`config.mk`:
```
export PLATFORM = ihp-sg13g2
export DESIGN_NAME = pow_target_check
export DESIGN_NICKNAME = d
export VERILOG_FILES = /design/src/rtl/pow_target_check.sv
export SDC_FILE = /design/constraint.sdc
export NUM_CORES = 1
export LEC_CHECK = 0
export ABC_AREA = 1
export BUFFER_PORTS_ARGS = -buffer_cell sg13g2_buf_4
export CAP_MARGIN = 20
export CORE_UTILIZATION = 50
export CTS_BUF_LIST = sg13g2_buf_8
export CTS_CLUSTER_DIAMETER = 120
export DETAILED_ROUTE_END_ITERATION = 6
export PLACE_DENSITY = 0.77
export SETUP_SLACK_MARGIN = 0.2
export SYNTH_ARGS = -nofsm -noshare
export SYNTH_HDL_FRONTEND = slang
export SYNTH_SLANG_ARGS = --single-unit
```
`constraint.sdc`:
```
create_clock -name clk -period 1.5 [get_ports clk]
set_input_delay 0.3 -clock clk [delete_from_list [all_inputs] [get_ports clk]]
set_output_delay 0.3 -clock clk [all_outputs]
set_load 0.01 [all_outputs]
```
`src/rtl/pow_target_check.sv`:
```
// Byte-serial check of a streamed hash (MSB first) against a latched difficulty target.
// Optional saturating hit counter is enabled by defining POW_HIT_COUNT_EN.
module pow_target_check #(
   parameter int NUM_BYTES = 32
) (
   input  logic                   clk,
   input  logic                   rst_n,
   input  logic                   start,
   input  logic [8*NUM_BYTES-1:0] target,
   input  logic                   s_valid,
   output logic                   s_ready,
   input  logic [7:0]             s_data,
   output logic                   res_valid,
   input  logic                   res_ready,
   output logic                   res_hit,
   output logic                   res_equal,
   output logic                   busy,
   output logic [15:0]            hit_count
);

   localparam int IDX_W = $clog2(NUM_BYTES);
   localparam logic [IDX_W-1:0] LAST_IDX = IDX_W'(NUM_BYTES - 1);

   typedef enum logic [1:0] {
      IDLE    = 2'd0,
      COMPARE = 2'd1,
      DONE    = 2'd2
   } state_t;

   state_t state, state_next;

   logic [8*NUM_BYTES-1:0] target_q;
   logic [IDX_W-1:0]       idx;
   logic                   decided;
   logic                   lt;
   logic [7:0]             tgt_bytes [NUM_BYTES];
   logic [7:0]             tgt_byte;
   logic                   accept;
   logic                   res_fire;

   // Element 0 holds the most significant target byte so idx walks in stream order.
   for (genvar i = 0; i < NUM_BYTES; i++) begin : g_tgt_bytes
      assign tgt_bytes[i] = target_q[8*(NUM_BYTES-i)-1 -: 8];
   end

   assign tgt_byte = tgt_bytes[idx];
   assign accept   = s_valid && (state == COMPARE);
   assign res_fire = res_ready && (state == DONE);

   always_ff @(posedge clk) begin
      if (!rst_n) state <= IDLE;
      else        state <= state_next;
   end

   always_comb begin
      state_next = state;
      case (state)
         IDLE:    if (start) state_next = COMPARE;
         COMPARE: if (accept && idx == LAST_IDX) state_next = DONE;
         DONE:    if (res_ready) state_next = IDLE;
         default: state_next = IDLE;
      endcase
   end

   always_ff @(posedge clk) begin
      if (!rst_n) begin
         target_q <= '0;
         idx      <= '0;
         decided  <= 1'b0;
         lt       <= 1'b0;
      end else if (state == IDLE && start) begin
         target_q <= target;
         idx      <= '0;
         decided  <= 1'b0;
         lt       <= 1'b0;
      end else if (accept) begin
         if (idx != LAST_IDX) idx <= idx + IDX_W'(1);
         // The first differing byte settles the compare; later bytes only drain.
         if (!decided && s_data != tgt_byte) begin
            decided <= 1'b1;
            lt      <= (s_data < tgt_byte);
         end
      end
   end

   assign s_ready   = (state == COMPARE);
   assign res_valid = (state == DONE);
   assign res_hit   = (state == DONE) && lt;
   assign res_equal = (state == DONE) && !decided;
   assign busy      = (state != IDLE);

`ifdef POW_HIT_COUNT_EN
   logic [15:0] hit_count_q;

   always_ff @(posedge clk) begin
      if (!rst_n)
         hit_count_q <= 16'h0000;
      else if (res_fire && lt && hit_count_q != 16'hFFFF)
         hit_count_q <= hit_count_q + 16'h0001;
   end

   assign hit_count = hit_count_q;
`else
   logic unused_fire;
   assign unused_fire = res_fire;
   assign hit_count   = 16'h0000;
`endif

endmodule

```
Word-level counts from Yosys, hierarchy flattened

Index checks and enable logic that the tools add are counted.

Flip-flop bits (word level): 265
Word-level logic and storage cells: 38
Output and inout bits: 21
Bits of input ports: 269

Add/subtract/negate cells: 1
Magnitude comparators: 2
Muxes and demuxes: 7
Bitwise gates (word level): 2
Reductions and logical operators: 13
Eq/ne operators: 8

Operators by type and width:

| cell                | number |
|---|---|
| $bmux 8 s5          | 1 |
| $mux 8              | 2 |
| $lt 8x8->1          | 1 |
| $ne 8x8->1          | 1 |
| $ge 6x6->1 const B  | 1 |
| $logic_and 1x1->1   | 6 |
| $mux 2              | 3 |
| $not 5->6           | 1 |
| $pmux 2 s3          | 1 |
| $add 5x1->5 const B | 1 |
| $eq 5x5->1 const B  | 1 |
| $ne 5x5->1 const B  | 1 |
| $ne 2x1->1 const B  | 2 |
| $reduce_and 2->1    | 2 |
| $reduce_and 3->1    | 1 |
| $eq 2x1->1 const B  | 1 |
| $eq 2x2->1 const B  | 1 |
| $logic_not 2->1     | 1 |
| $ne 2x2->1 const B  | 1 |
| $reduce_bool 2->1   | 1 |
| $reduce_or 2->1     | 1 |
| $logic_not 1->1     | 1 |
| $not 1->1           | 1 |

Longest topological paths before layout

Gate-level depths: netlist (run 1).

Word-level depth: 7
Gate-level depth with buffers: 20
Depth with buffers taken out: 17

Worst setup path before layout (run 1)

No wires, ideal clock.

Kind: flip-flop to flip-flop
Start: register idx[1]
End: register lt
Buffers on the path: 4
Data arrival time: 1352 ps
Cell stages (with the launch flop): 19
Data required time: 1376 ps
Clock period less this slack: 1477 ps
Setup time: 124 ps
Path slack: 23 ps
Path through: dfrbpq_1 -> buf_16 -> nand2_2 -> buf_8 -> inv_8 -> buf_16 -> buf_16 -> a21oi_2 -> nand3_1 -> nand3_1 -> nand3_1 -> nand2_2 -> xnor2_1 -> nand2_2 -> nor2_2 -> nor2b_1 -> nor2b_1 -> nand2_2 -> a21oi_2

Longest elaborated chain between the ends: 7
Elaborated cells on any way between the ends: 8
Classes of those cells: order compare (1); eq/ne (1); mux (3); bitwise (1); reduce/logical (2)

Ends and longest elaborated chain:

| what                                               | RTL line | source |
|---|---|---|
| from (decl)                                        | 33       | `logic [IDX_W-1:0] idx;` |
| from (signal assigned)                             | 77       | `if (idx != LAST_IDX) idx <= idx + IDX_W'(1);` |
| $not 5->6 (not written as such) *                  | 46       | `assign tgt_byte = tgt_bytes[idx];` |
| $bmux 8 s5 *                                       | 46       |  |
| $mux 8 (not written as such) * (2 in a row)        | 46       |  |
| branches (longest 3 deep; another with $lt 8x8->1) | --       |  |
| to (signal assigned)                               | 81       | `lt <= (s_data < tgt_byte);` |
| to (decl)                                          | 35       | `logic lt;` |

Mark *: on every way between the ends. The select of a mux whose other input is x is not followed.
A chain may end at the register's enable or synchronous reset.

Worst setup path after layout (run 1)

Start: register idx[0]
End: register lt

Same word-level chain as after synthesis.

==> impl_metrics.json, run 1 <==
{
  "tightest_slew_ps": 217,
  "area_growth_pct": 36.5,
  "diodes": 0,
  "row_count": 59,
  "fin_ws_ps": -328,
  "cp.required_ps": 1660,
  "core_mm2": 0.0500,
  "drive_above_1_share": 0.203,
  "timing.hold.ws_ps": 210,
  "synth.distinct_cells": 25,
  "start_util": 0.504,
  "worst_ir_drop_vdd_uv": 11000,
  "max_slew_margin": 0.913,
  "clockRootBuffer": "buf_8",
  "clk_latency_ps": 290,
  "fin_nets": 2754,
  "dp.final_hpwl_um": 52400,
  "num_tap_cells": 0,
  "synth-seq-cells": 265,
  "viasPerCell": 5.47,
  "rsz0062_at_grt": "true",
  "wl_per_cell_um": 25.7,
  "cp-end-kind": "flip-flop",
  "slew_violations": 0,
  "routed_wl_um": 64000,
  "period_needed_ps": 1830,
  "grt-ovfl-total": 0,
  "cts_inserted_buffers": 43,
  "yosys_warnings": 1,
  "power_density_mw_per_mm2": 497,
  "cts.path.max_buffers": 3,
  "io_buffers": 273,
  "grt_use_total": 0.122,
  "cts_max_level": 3,
  "clock_skew_ps": 14.8,
  "grt_pass1_vias": 13800,
  "grt_pass1_wl_um": 97000,
  "critPathLaunchType": "flip-flop",
  "synthesis.area_mm2": 0.0252,
  "fp.dieArea_mm2": 0.0674,
  "status": "finished with violations",
  "period_share": 1.22,
  "violations": "setup timing",
  "io_pins": 290,
  "leakage_uw": 1.22,
  "cts_tree": "done",
  "drtIter0Drc": 742,
  "instances_no_fill": 2491,
  "dr.pass1.iters": 5,
  "hp-class": "in -> reg",
  "die_h_um": 260,
  "postSynthCellCount": 1739,
  "grt_max_degree": 9,
  "antenna_found_initial": 0,
  "num_vias": 13600,
  "place_inst": 2415,
  "ant_nets": 0,
  "fillers": 2419,
  "criticalPathCategory": "reg -> reg",
  "drv_fanout": 0,
  "setup_viol": 2,
  "place.gp.congestion": 0.564,
  "hold_viol_final": 0,
  "critPathMaxFanout": 8,
  "chipWidth_um": 260,
  "drv_cap": 0,
  "drc_errors": 0,
  "cp.arrival_ps": 1990,
  "max_freq_mhz": 547,
  "clkTransAtPathRegs_ps": 30,
  "seq_area_frac_synth": 0.515,
  "clock_sinks": 265,
  "syn_area_per_cell_um2": 14.5
}
worst max-delay path: stages (launching register included):
cell	delay, ps
dfrbpq_2	280
buf_8	130
buf_16	70
buf_4	100
a21oi_1	90
o21ai_1	80
nand2_2	80
nand3_1	60
nand3_1	150
nand2_2	80
xnor2_1	110
buf_1	90
nand2_1	30
nor2_1	30
nor2b_1	90
nor2b_2	50
nor2b_2	50
nand2_2	50
a21oi_2	70
cells in the mapped netlist, drive strengths merged:
cell    number  area share
a21oi      336        0.12
inv        280       0.062
o21ai      280        0.10
dfrbpq     265        0.52
nand2      193       0.057
nand3      156       0.056
buf        149       0.061
nor2        54       0.016
nor3        14      0.0050
nor2b        5      0.0018
xnor2        2      0.0012
a21o         1     0.00050
and2         1     0.00036
nand3b       1     0.00050
tiehi        1     0.00029
tielo        1     0.00029
cell usage in the layout (no fill, tap or decap), drive strengths merged:
master / count
buf: 620
a21oi: 336
inv: 282
o21ai: 280
tiehi: 265
dfrbpq: 265
nand2: 193
nand3: 156
nor2: 54
tielo: 16
nor3: 14
nor2b: 5
xnor2: 2
and2: 1
nand3b: 1
a21o: 1
cell families after synthesis:
| group | after synthesis | share of synthesized area |
|---|---|---|
| buf+inv | 429 | 0.123 |
| flops | 265 | 0.515 |
| other cells | 2 | 0.000576 |
| compound gates | 617 | 0.224 |
| simple gates | 424 | 0.137 |
| xor+xnor | 2 | 0.00115 |
sequential cells by signal, summed over array words and instances (netlist names):
register  count
target_q    256
lt            1
idx           5
state         2
decided       1
through the flow:
stage	worst slack (ps)	area, um2	util	total power (uW)	setup TNS, ps
3_5_place_dp	-420	32400	0.648	12800	-2780
6_report	-328	34400	0.688	17100	-589
5_1_grt	-434	34400	0.688	17700	-821
2_1_floorplan	30.0	27200	-	11700	0
3_3_place_gp	-345	32300	0.647	12700	-636
4_1_cts	-276	33900	0.678	17000	-475
worst paths after layout:
kind	start	endpoint	slack, ps	depth (start not counted)
worst min-delay path	target[145]	target_q[145]$_SDFFE_PN0P_	210	3
worst max register to register	idx[0]$_SDFFE_PP0P_	lt$_SDFFE_PP0P_	-330	18
worst max-delay path	idx[0]$_SDFFE_PP0P_	lt$_SDFFE_PP0P_	-330	18
worst min register to register	target_q[171]$_SDFFE_PN0P_	target_q[171]$_SDFFE_PN0P_	290	2
layer usage:
| layer | wire length [um] | global-route usage |
|---|---|---|
| Metal5 | 28 | 0 |
| Metal4 | 2220 | 0.00331 |
| Metal3 | 28400 | 0.193 |
| Metal2 | 33300 | 0.305 |
report_power, final:
| part | switching, uW | total (uW) | internal (uW) |
|---|---|---|---|
| Combinational | 1220 | 2190 | 968 |
| Sequential | 208 | 10600 | 10400 |
| Clock | 1880 | 4300 | 2420 |
layout make-up:
| cell class | instances | area, um2 | share of cell area |
|---|---|---|---|
| clock buffer | 49 | 1160 | 0.0336 |
| clock inverter | 2 | 23.6 | 0.000686 |
| inverter | 280 | 1560 | 0.0454 |
| multi-input combinational | 1043 | 9220 | 0.268 |
| sequential | 265 | 13000 | 0.378 |
| tie | 281 | 2040 | 0.0593 |
| timing repair buffer | 571 | 7420 | 0.216 |
repair_timing:
| action | CTS | global route |
|---|---|---|
| setup buffers | 12 | 13 |
| gates resized for setup | 46 | 55 |
| gates cloned | 0 | 0 |
| hold buffers | 0 | 0 |
| endpoints found under the setup margin | 109 | 62 |
| pin swaps | 26 | 37 |
No activity file was read; power rests on OpenSTA's default activity.
==> run 2, diff against run 1 <==
- SKIP_LAST_GASP: default -> 1
==> run 2 against run 1 <==
Compared with the run above:
- the run still ends with setup timing unresolved
- design area is essentially flat
- critical path depth rose by 1
- sequential share of layout area about the same
- clock skew about the same
- wire length hardly changed
- largest power group unchanged
- power barely moved
- first-iteration DRC count is 7.3% lower
- clock power is essentially flat
==> impl_metrics.json, run 2 (synthesis gave the netlist of run 1 again) <==
{
  "status": "finished with violations",
  "largest_reg_flops": 256,
  "drive_above_1_share": 0.202,
  "final_area_mm2": 0.0344,
  "grt_pass1_wl_um": 97000,
  "comb_power_share": 0.128,
  "final_cell_mix": "324 x a21oi_1, 294 x buf_4, 280 x o21ai_1",
  "viasPerCell": 5.48,
  "grt_max_degree": 9,
  "fin_nets": 2754,
  "start_util": 0.504,
  "fin_ws_ps": -343,
  "mostFrequentLayoutCell": "a21oi_1",
  "drtIter0Drc": 688,
  "setup_viol": 2,
  "period_share": 1.23,
  "grt_pass1_vias": 13800,
  "cts_tree": "done",
  "cts.hold.buffers_added": 0,
  "clock_skew_ps": 14.4,
  "row_count": 59,
  "timing.hold.ws_ps": 210,
  "dpl_cell_area_mm2": 0.0324,
  "tightest_slew_ps": 218,
  "pwr-share-clk": 0.251,
  "cts.path.max_buffers": 3,
  "rsz0062_at_grt": "true",
  "hp-start": "target[145]",
  "max_slew_margin": 0.913,
  "p_int_uw": 13800,
  "ant_nets": 0,
  "rr_worst_depth": 19,
  "io_buffers": 273,
  "metal2_usage": 0.305,
  "post-route-util": 0.688,
  "worst_r2r_endpoint": "lt$_SDFFE_PP0P_",
  "chipWidth_um": 260,
  "drc_errors": 0,
  "cp.required_ps": 1660,
  "criticalPathCategory": "reg -> reg",
  "dr.pass1.iters": 5,
  "place.gp.congestion": 0.564,
  "max_freq_mhz": 542,
  "wl_metal2_um": 33000,
  "fp.dieArea_mm2": 0.0674,
  "p_sw_frac": 0.193,
  "fillers": 2420,
  "reg2reg_slack_ps": -340,
  "reg_top3": "target_q: 256 flops, idx: 5 flops, state: 2 flops",
  "r2r-start": "idx[0]$_SDFFE_PP0P_",
  "cts_inserted_buffers": 43,
  "grt-busiest-layer": "Metal2",
  "period_needed_ps": 1840,
  "leakage_uw": 1.22,
  "grt_use_total": 0.122,
  "wl_per_cell_um": 25.7,
  "hp-class": "in -> reg",
  "routed_wl_um": 63900,
  "num_vias": 13700,
  "worst_ir_drop_vdd_uv": 11000,
  "dp.final_hpwl_um": 52400,
  "diodes": 0,
  "violations": "setup timing",
  "drv_fanout": 0,
  "critPathLaunchType": "flip-flop",
  "hold_end": "target_q[145]$_SDFFE_PN0P_",
  "top_register": "target_q",
  "die_h_um": 260,
  "power_density_mw_per_mm2": 497,
  "clock_sinks": 265,
  "power.switching_uw": 3310,
  "grt-ovfl-total": 0,
  "drv_cap": 0,
  "hold_viol_final": 0,
  "cp-end-kind": "flip-flop",
  "core_mm2": 0.0500,
  "metal4_usage": 0.00331,
  "clkTransAtPathRegs_ps": 30,
  "dr_wl_metal4_um": 2580,
  "clk_latency_ps": 290,
  "p_seq_frac": 0.621,
  "cp.arrival_ps": 2000,
  "clockRootBuffer": "buf_8",
  "whs_path_depth": 3,
  "io_pins": 290,
  "num_tap_cells": 0,
  "area_growth_pct": 36.5,
  "critPathMaxFanout": 6,
  "cts_max_level": 3,
  "antenna_found_initial": 0,
  "slew_violations": 0,
  "metal3_usage": 0.193,
  "wl_metal3_um": 28300
}
==> run 2: worst max-delay path: stages (launching register included) <==
cell and delay, ps:
dfrbpq_2 280, inv_8 60, buf_16 80, buf_16 70
buf_1 80, nand2_1 50, nand3_1 80, nand3_1 80
nand3_1 140, nand3_1 110, nand2_2 80, xnor2_1 130
buf_1 90, nand2_1 30, nor2_1 30, nor2b_1 90
nor2b_2 60, nor2b_2 50, nand2_2 50, a21oi_2 70
==> run 2: area by class of cell <==
class	instances	area, um2	area share
Clock inverter	2	23.6	0.000686
Multi-Input combinational cell	1043	9220	0.268
Timing Repair Buffer	571	7420	0.216
Clock buffer	49	1160	0.0336
Inverter	280	1560	0.0454
Tie cell	281	2040	0.0593
Sequential cell	265	13000	0.378
==> run 2: worst max-delay path by stage <==
stage	from	endpoint	slack, ps	depth (start not counted)
finish	idx[0]$_SDFFE_PP0P_	lt$_SDFFE_PP0P_	-340	19
floorplan	idx[1]$_SDFFE_PP0P_	lt$_SDFFE_PP0P_	30	18
detailed placement	idx[0]$_SDFFE_PP0P_	lt$_SDFFE_PP0P_	-420	16
global placement	idx[0]$_SDFFE_PP0P_	lt$_SDFFE_PP0P_	-340	16
CTS	idx[0]$_SDFFE_PP0P_	lt$_SDFFE_PP0P_	-280	17
global route	idx[0]$_SDFFE_PP0P_	lt$_SDFFE_PP0P_	-430	18
==> run 2: per-layer routing <==
layer / up-vias / part of all wire
Metal1: 7117 / -
Metal2: 6132 / 0.52
Metal3: 402 / 0.44
Metal4: 4 / 0.040
Metal5: - / 0.000063
==> run 2: timing repair <==
action	4_1_cts	5_1_grt
resized for setup	46	54
endpoints found under the setup margin	109	62
setup buffers	12	13
pin swaps	26	37
==> run 2: power by group through the flow <==
stage / clock network (uW) / registers (uW) / logic, uW
after floorplan: 0 / 10600 / 1100
after global placement: 0 / 10700 / 1980
after detailed placement: 0 / 10700 / 2050
after CTS: 4310 / 10600 / 2100
after global routing: 4580 / 10700 / 2430
final: 4300 / 10600 / 2190
==> run 2: per-stage QoR <==
step | power (uW) | std cells | setup WS (ps) | setup TNS, ps
5_1_grt | 17700 | 2491 | -434 | -821
4_1_cts | 17000 | 2478 | -276 | -475
6_report | 17100 | 2491 | -343 | -598
2_1_floorplan | 11700 | 2018 | 30.0 | 0
3_3_place_gp | 12700 | 2411 | -345 | -636
3_5_place_dp | 12800 | 2415 | -420 | -2780
==> run 3, diff against run 2 <==
- clock period: 1.5 -> 1.6 ns (I/O delays scaled with it)
==> run 3 against run 2 <==
Compared with the run above:
- power fell by 7.0%
- non-clock buffer count is 17 lower
- via count down 0.81%
- combinational power fell by 9.1%
- the flow still finishes with violations (setup timing)
- design area shrank 1.4%
- global-route usage is 0.37 points lower
- die area is the same
- worst hold slack better by 31 ps
- first-iteration DRC count is 33% higher
- count of clock-buffer cells in the layout unchanged
- fmax up 4.0%
- sequential cell count is the same
==> impl_metrics.json, run 3 (synthesis gave the netlist of run 1 again) <==
{
  "clockRootBuffer": "buf_8",
  "comb_power_share": 0.125,
  "fillers": 2456,
  "max_slew_margin": 0.908,
  "core_mm2": 0.0500,
  "routed_wl_um": 62600,
  "drv_cap": 0,
  "critPathMaxFanout": 7,
  "reg_top3": "target_q: 256 flops, idx: 5 flops, state: 2 flops",
  "pwr-share-clk": 0.249,
  "wl_per_cell_um": 25.3,
  "drc_errors": 0,
  "drv_fanout": 0,
  "io_buffers": 273,
  "diodes": 0,
  "max_freq_mhz": 564,
  "power.switching_uw": 3020,
  "cts.path.max_buffers": 3,
  "cts.hold.buffers_added": 0,
  "io_pins": 290,
  "drtIter0Drc": 914,
  "cts_tree": "done",
  "p_seq_frac": 0.626,
  "clock_sinks": 265,
  "p_sw_frac": 0.190,
  "final_cell_mix": "326 x a21oi_1, 294 x buf_4, 280 x o21ai_1",
  "critPathLaunchType": "flip-flop",
  "dr.pass1.iters": 5,
  "hp-class": "in -> reg",
  "grt_use_total": 0.119,
  "clk_latency_ps": 280,
  "largest_reg_flops": 256,
  "clkTransAtPathRegs_ps": 30,
  "area_growth_pct": 34.5,
  "period_share": 1.11,
  "grt_max_degree": 9,
  "clock_skew_ps": 7.67,
  "cts_max_level": 3,
  "p_int_uw": 12900,
  "pre_cts_slack_ps": -297,
  "mostFrequentLayoutCell": "a21oi_1",
  "chipWidth_um": 260,
  "worst_ir_drop_vdd_uv": 17900,
  "grt-ovfl-total": 0,
  "fin_nets": 2737,
  "place.gp.congestion": 0.560,
  "place_inst": 2406,
  "num_tap_cells": 0,
  "slew_violations": 0,
  "fp.dieArea_mm2": 0.0674,
  "timing.hold.ws_ps": 241,
  "num_vias": 13500,
  "fin_ws_ps": -173,
  "antenna_found_initial": 0,
  "cts_inserted_buffers": 43,
  "dp.final_hpwl_um": 51900,
  "start_util": 0.504,
  "cp.arrival_ps": 1920,
  "period_needed_ps": 1770,
  "cp-end-kind": "flip-flop",
  "tns_ps": -281,
  "leakage_uw": 1.24,
  "ant_nets": 0,
  "row_count": 59,
  "instances_no_fill": 2474,
  "setup_viol": 2,
  "criticalPathCategory": "reg -> reg",
  "cp.required_ps": 1750,
  "drive_above_1_share": 0.191,
  "die_h_um": 260,
  "grt_pass1_wl_um": 94300,
  "power_density_mw_per_mm2": 469,
  "violations": "setup timing",
  "rsz0062_at_grt": "true",
  "hold_viol_final": 0,
  "tightest_slew_ps": 231,
  "post-route-util": 0.678,
  "viasPerCell": 5.47,
  "top_register": "target_q",
  "status": "finished with violations",
  "grt_pass1_vias": 13700
}
-- run 3: cell types whose count changed in the layout (fill, tap and decap cells not counted), sizes merged --
cell,previous run,this run
buf,620,603
-- run 3: stage by stage --
step                      total power (uW)  area, um2
after floorplan                      11000      27200
after global placement               11900      32200
after detailed placement             11900      32200
after CTS                            15900      33700
after global routing                 16400      33900
final                                15900      33900
-- run 3: power groups by stage --
stage / clock [uW] / sequential (uW) / combinational (uW)
6_report: 3970 / 9960 / 1990
5_1_grt: 4240 / 9990 / 2200
4_1_cts: 4000 / 9960 / 1940
3_5_place_dp: 0 / 10000 / 1900
3_3_place_gp: 0 / 10000 / 1840
2_1_floorplan: 0 / 9950 / 1040
-- run 3: routing by layer --
layer   up-vias  GRT usage  wire length, um
Metal4        0    0.00650             3250
Metal1     7085          -                -
Metal2     5993      0.291            31400
Metal3      467      0.189            27900
Metal5        -          0                0
-- run 3: what timing repair did --
action / 4_1_cts / 5_1_grt
gates resized for setup: 38 / 37
endpoints found under the setup margin: 44 / 29
setup buffers: 13 / 4
gates cloned: 0 / 0
pin swaps: 33 / 28
-- run 3: critical path, cell delays in order, from the launching register on --
cell      delay, ps
dfrbpq_2        260
buf_8           110
nand2_2         110
buf_8           120
buf_1            70
buf_1            70
nor2_1           60
nor3_1           40
nand2_1          40
nand3_1          90
nand3_1          90
nand2_2          80
nand2_2          50
nand2_2          60
nand2_1          50
nor2_1           40
nor2b_1          80
nor2b_2          50
nor2b_2          50
nand2_2          60
a21oi_2          70
-- run 3: area by class of cell --
class	count	area [um2]	area share
sequential	265	13000	0.383
inverter	280	1560	0.0461
multi-input combinational	1043	9200	0.271
timing repair buffer	554	6950	0.205
clock buffer	49	1160	0.0341
tie	281	2040	0.0601
clock inverter	2	23.6	0.000695
-- run 3: final timing paths --
check,from,endpoint,slack [ps],cells past startpoint
worst max-delay path,idx[1]$_SDFFE_PP0P_,lt$_SDFFE_PP0P_,-170,20
worst min-delay path,target[223],target_q[223]$_SDFFE_PN0P_,240,3
worst max register to register,idx[1]$_SDFFE_PP0P_,lt$_SDFFE_PP0P_,-170,20
worst min register to register,target_q[224]$_SDFFE_PN0P_,target_q[224]$_SDFFE_PN0P_,290,2
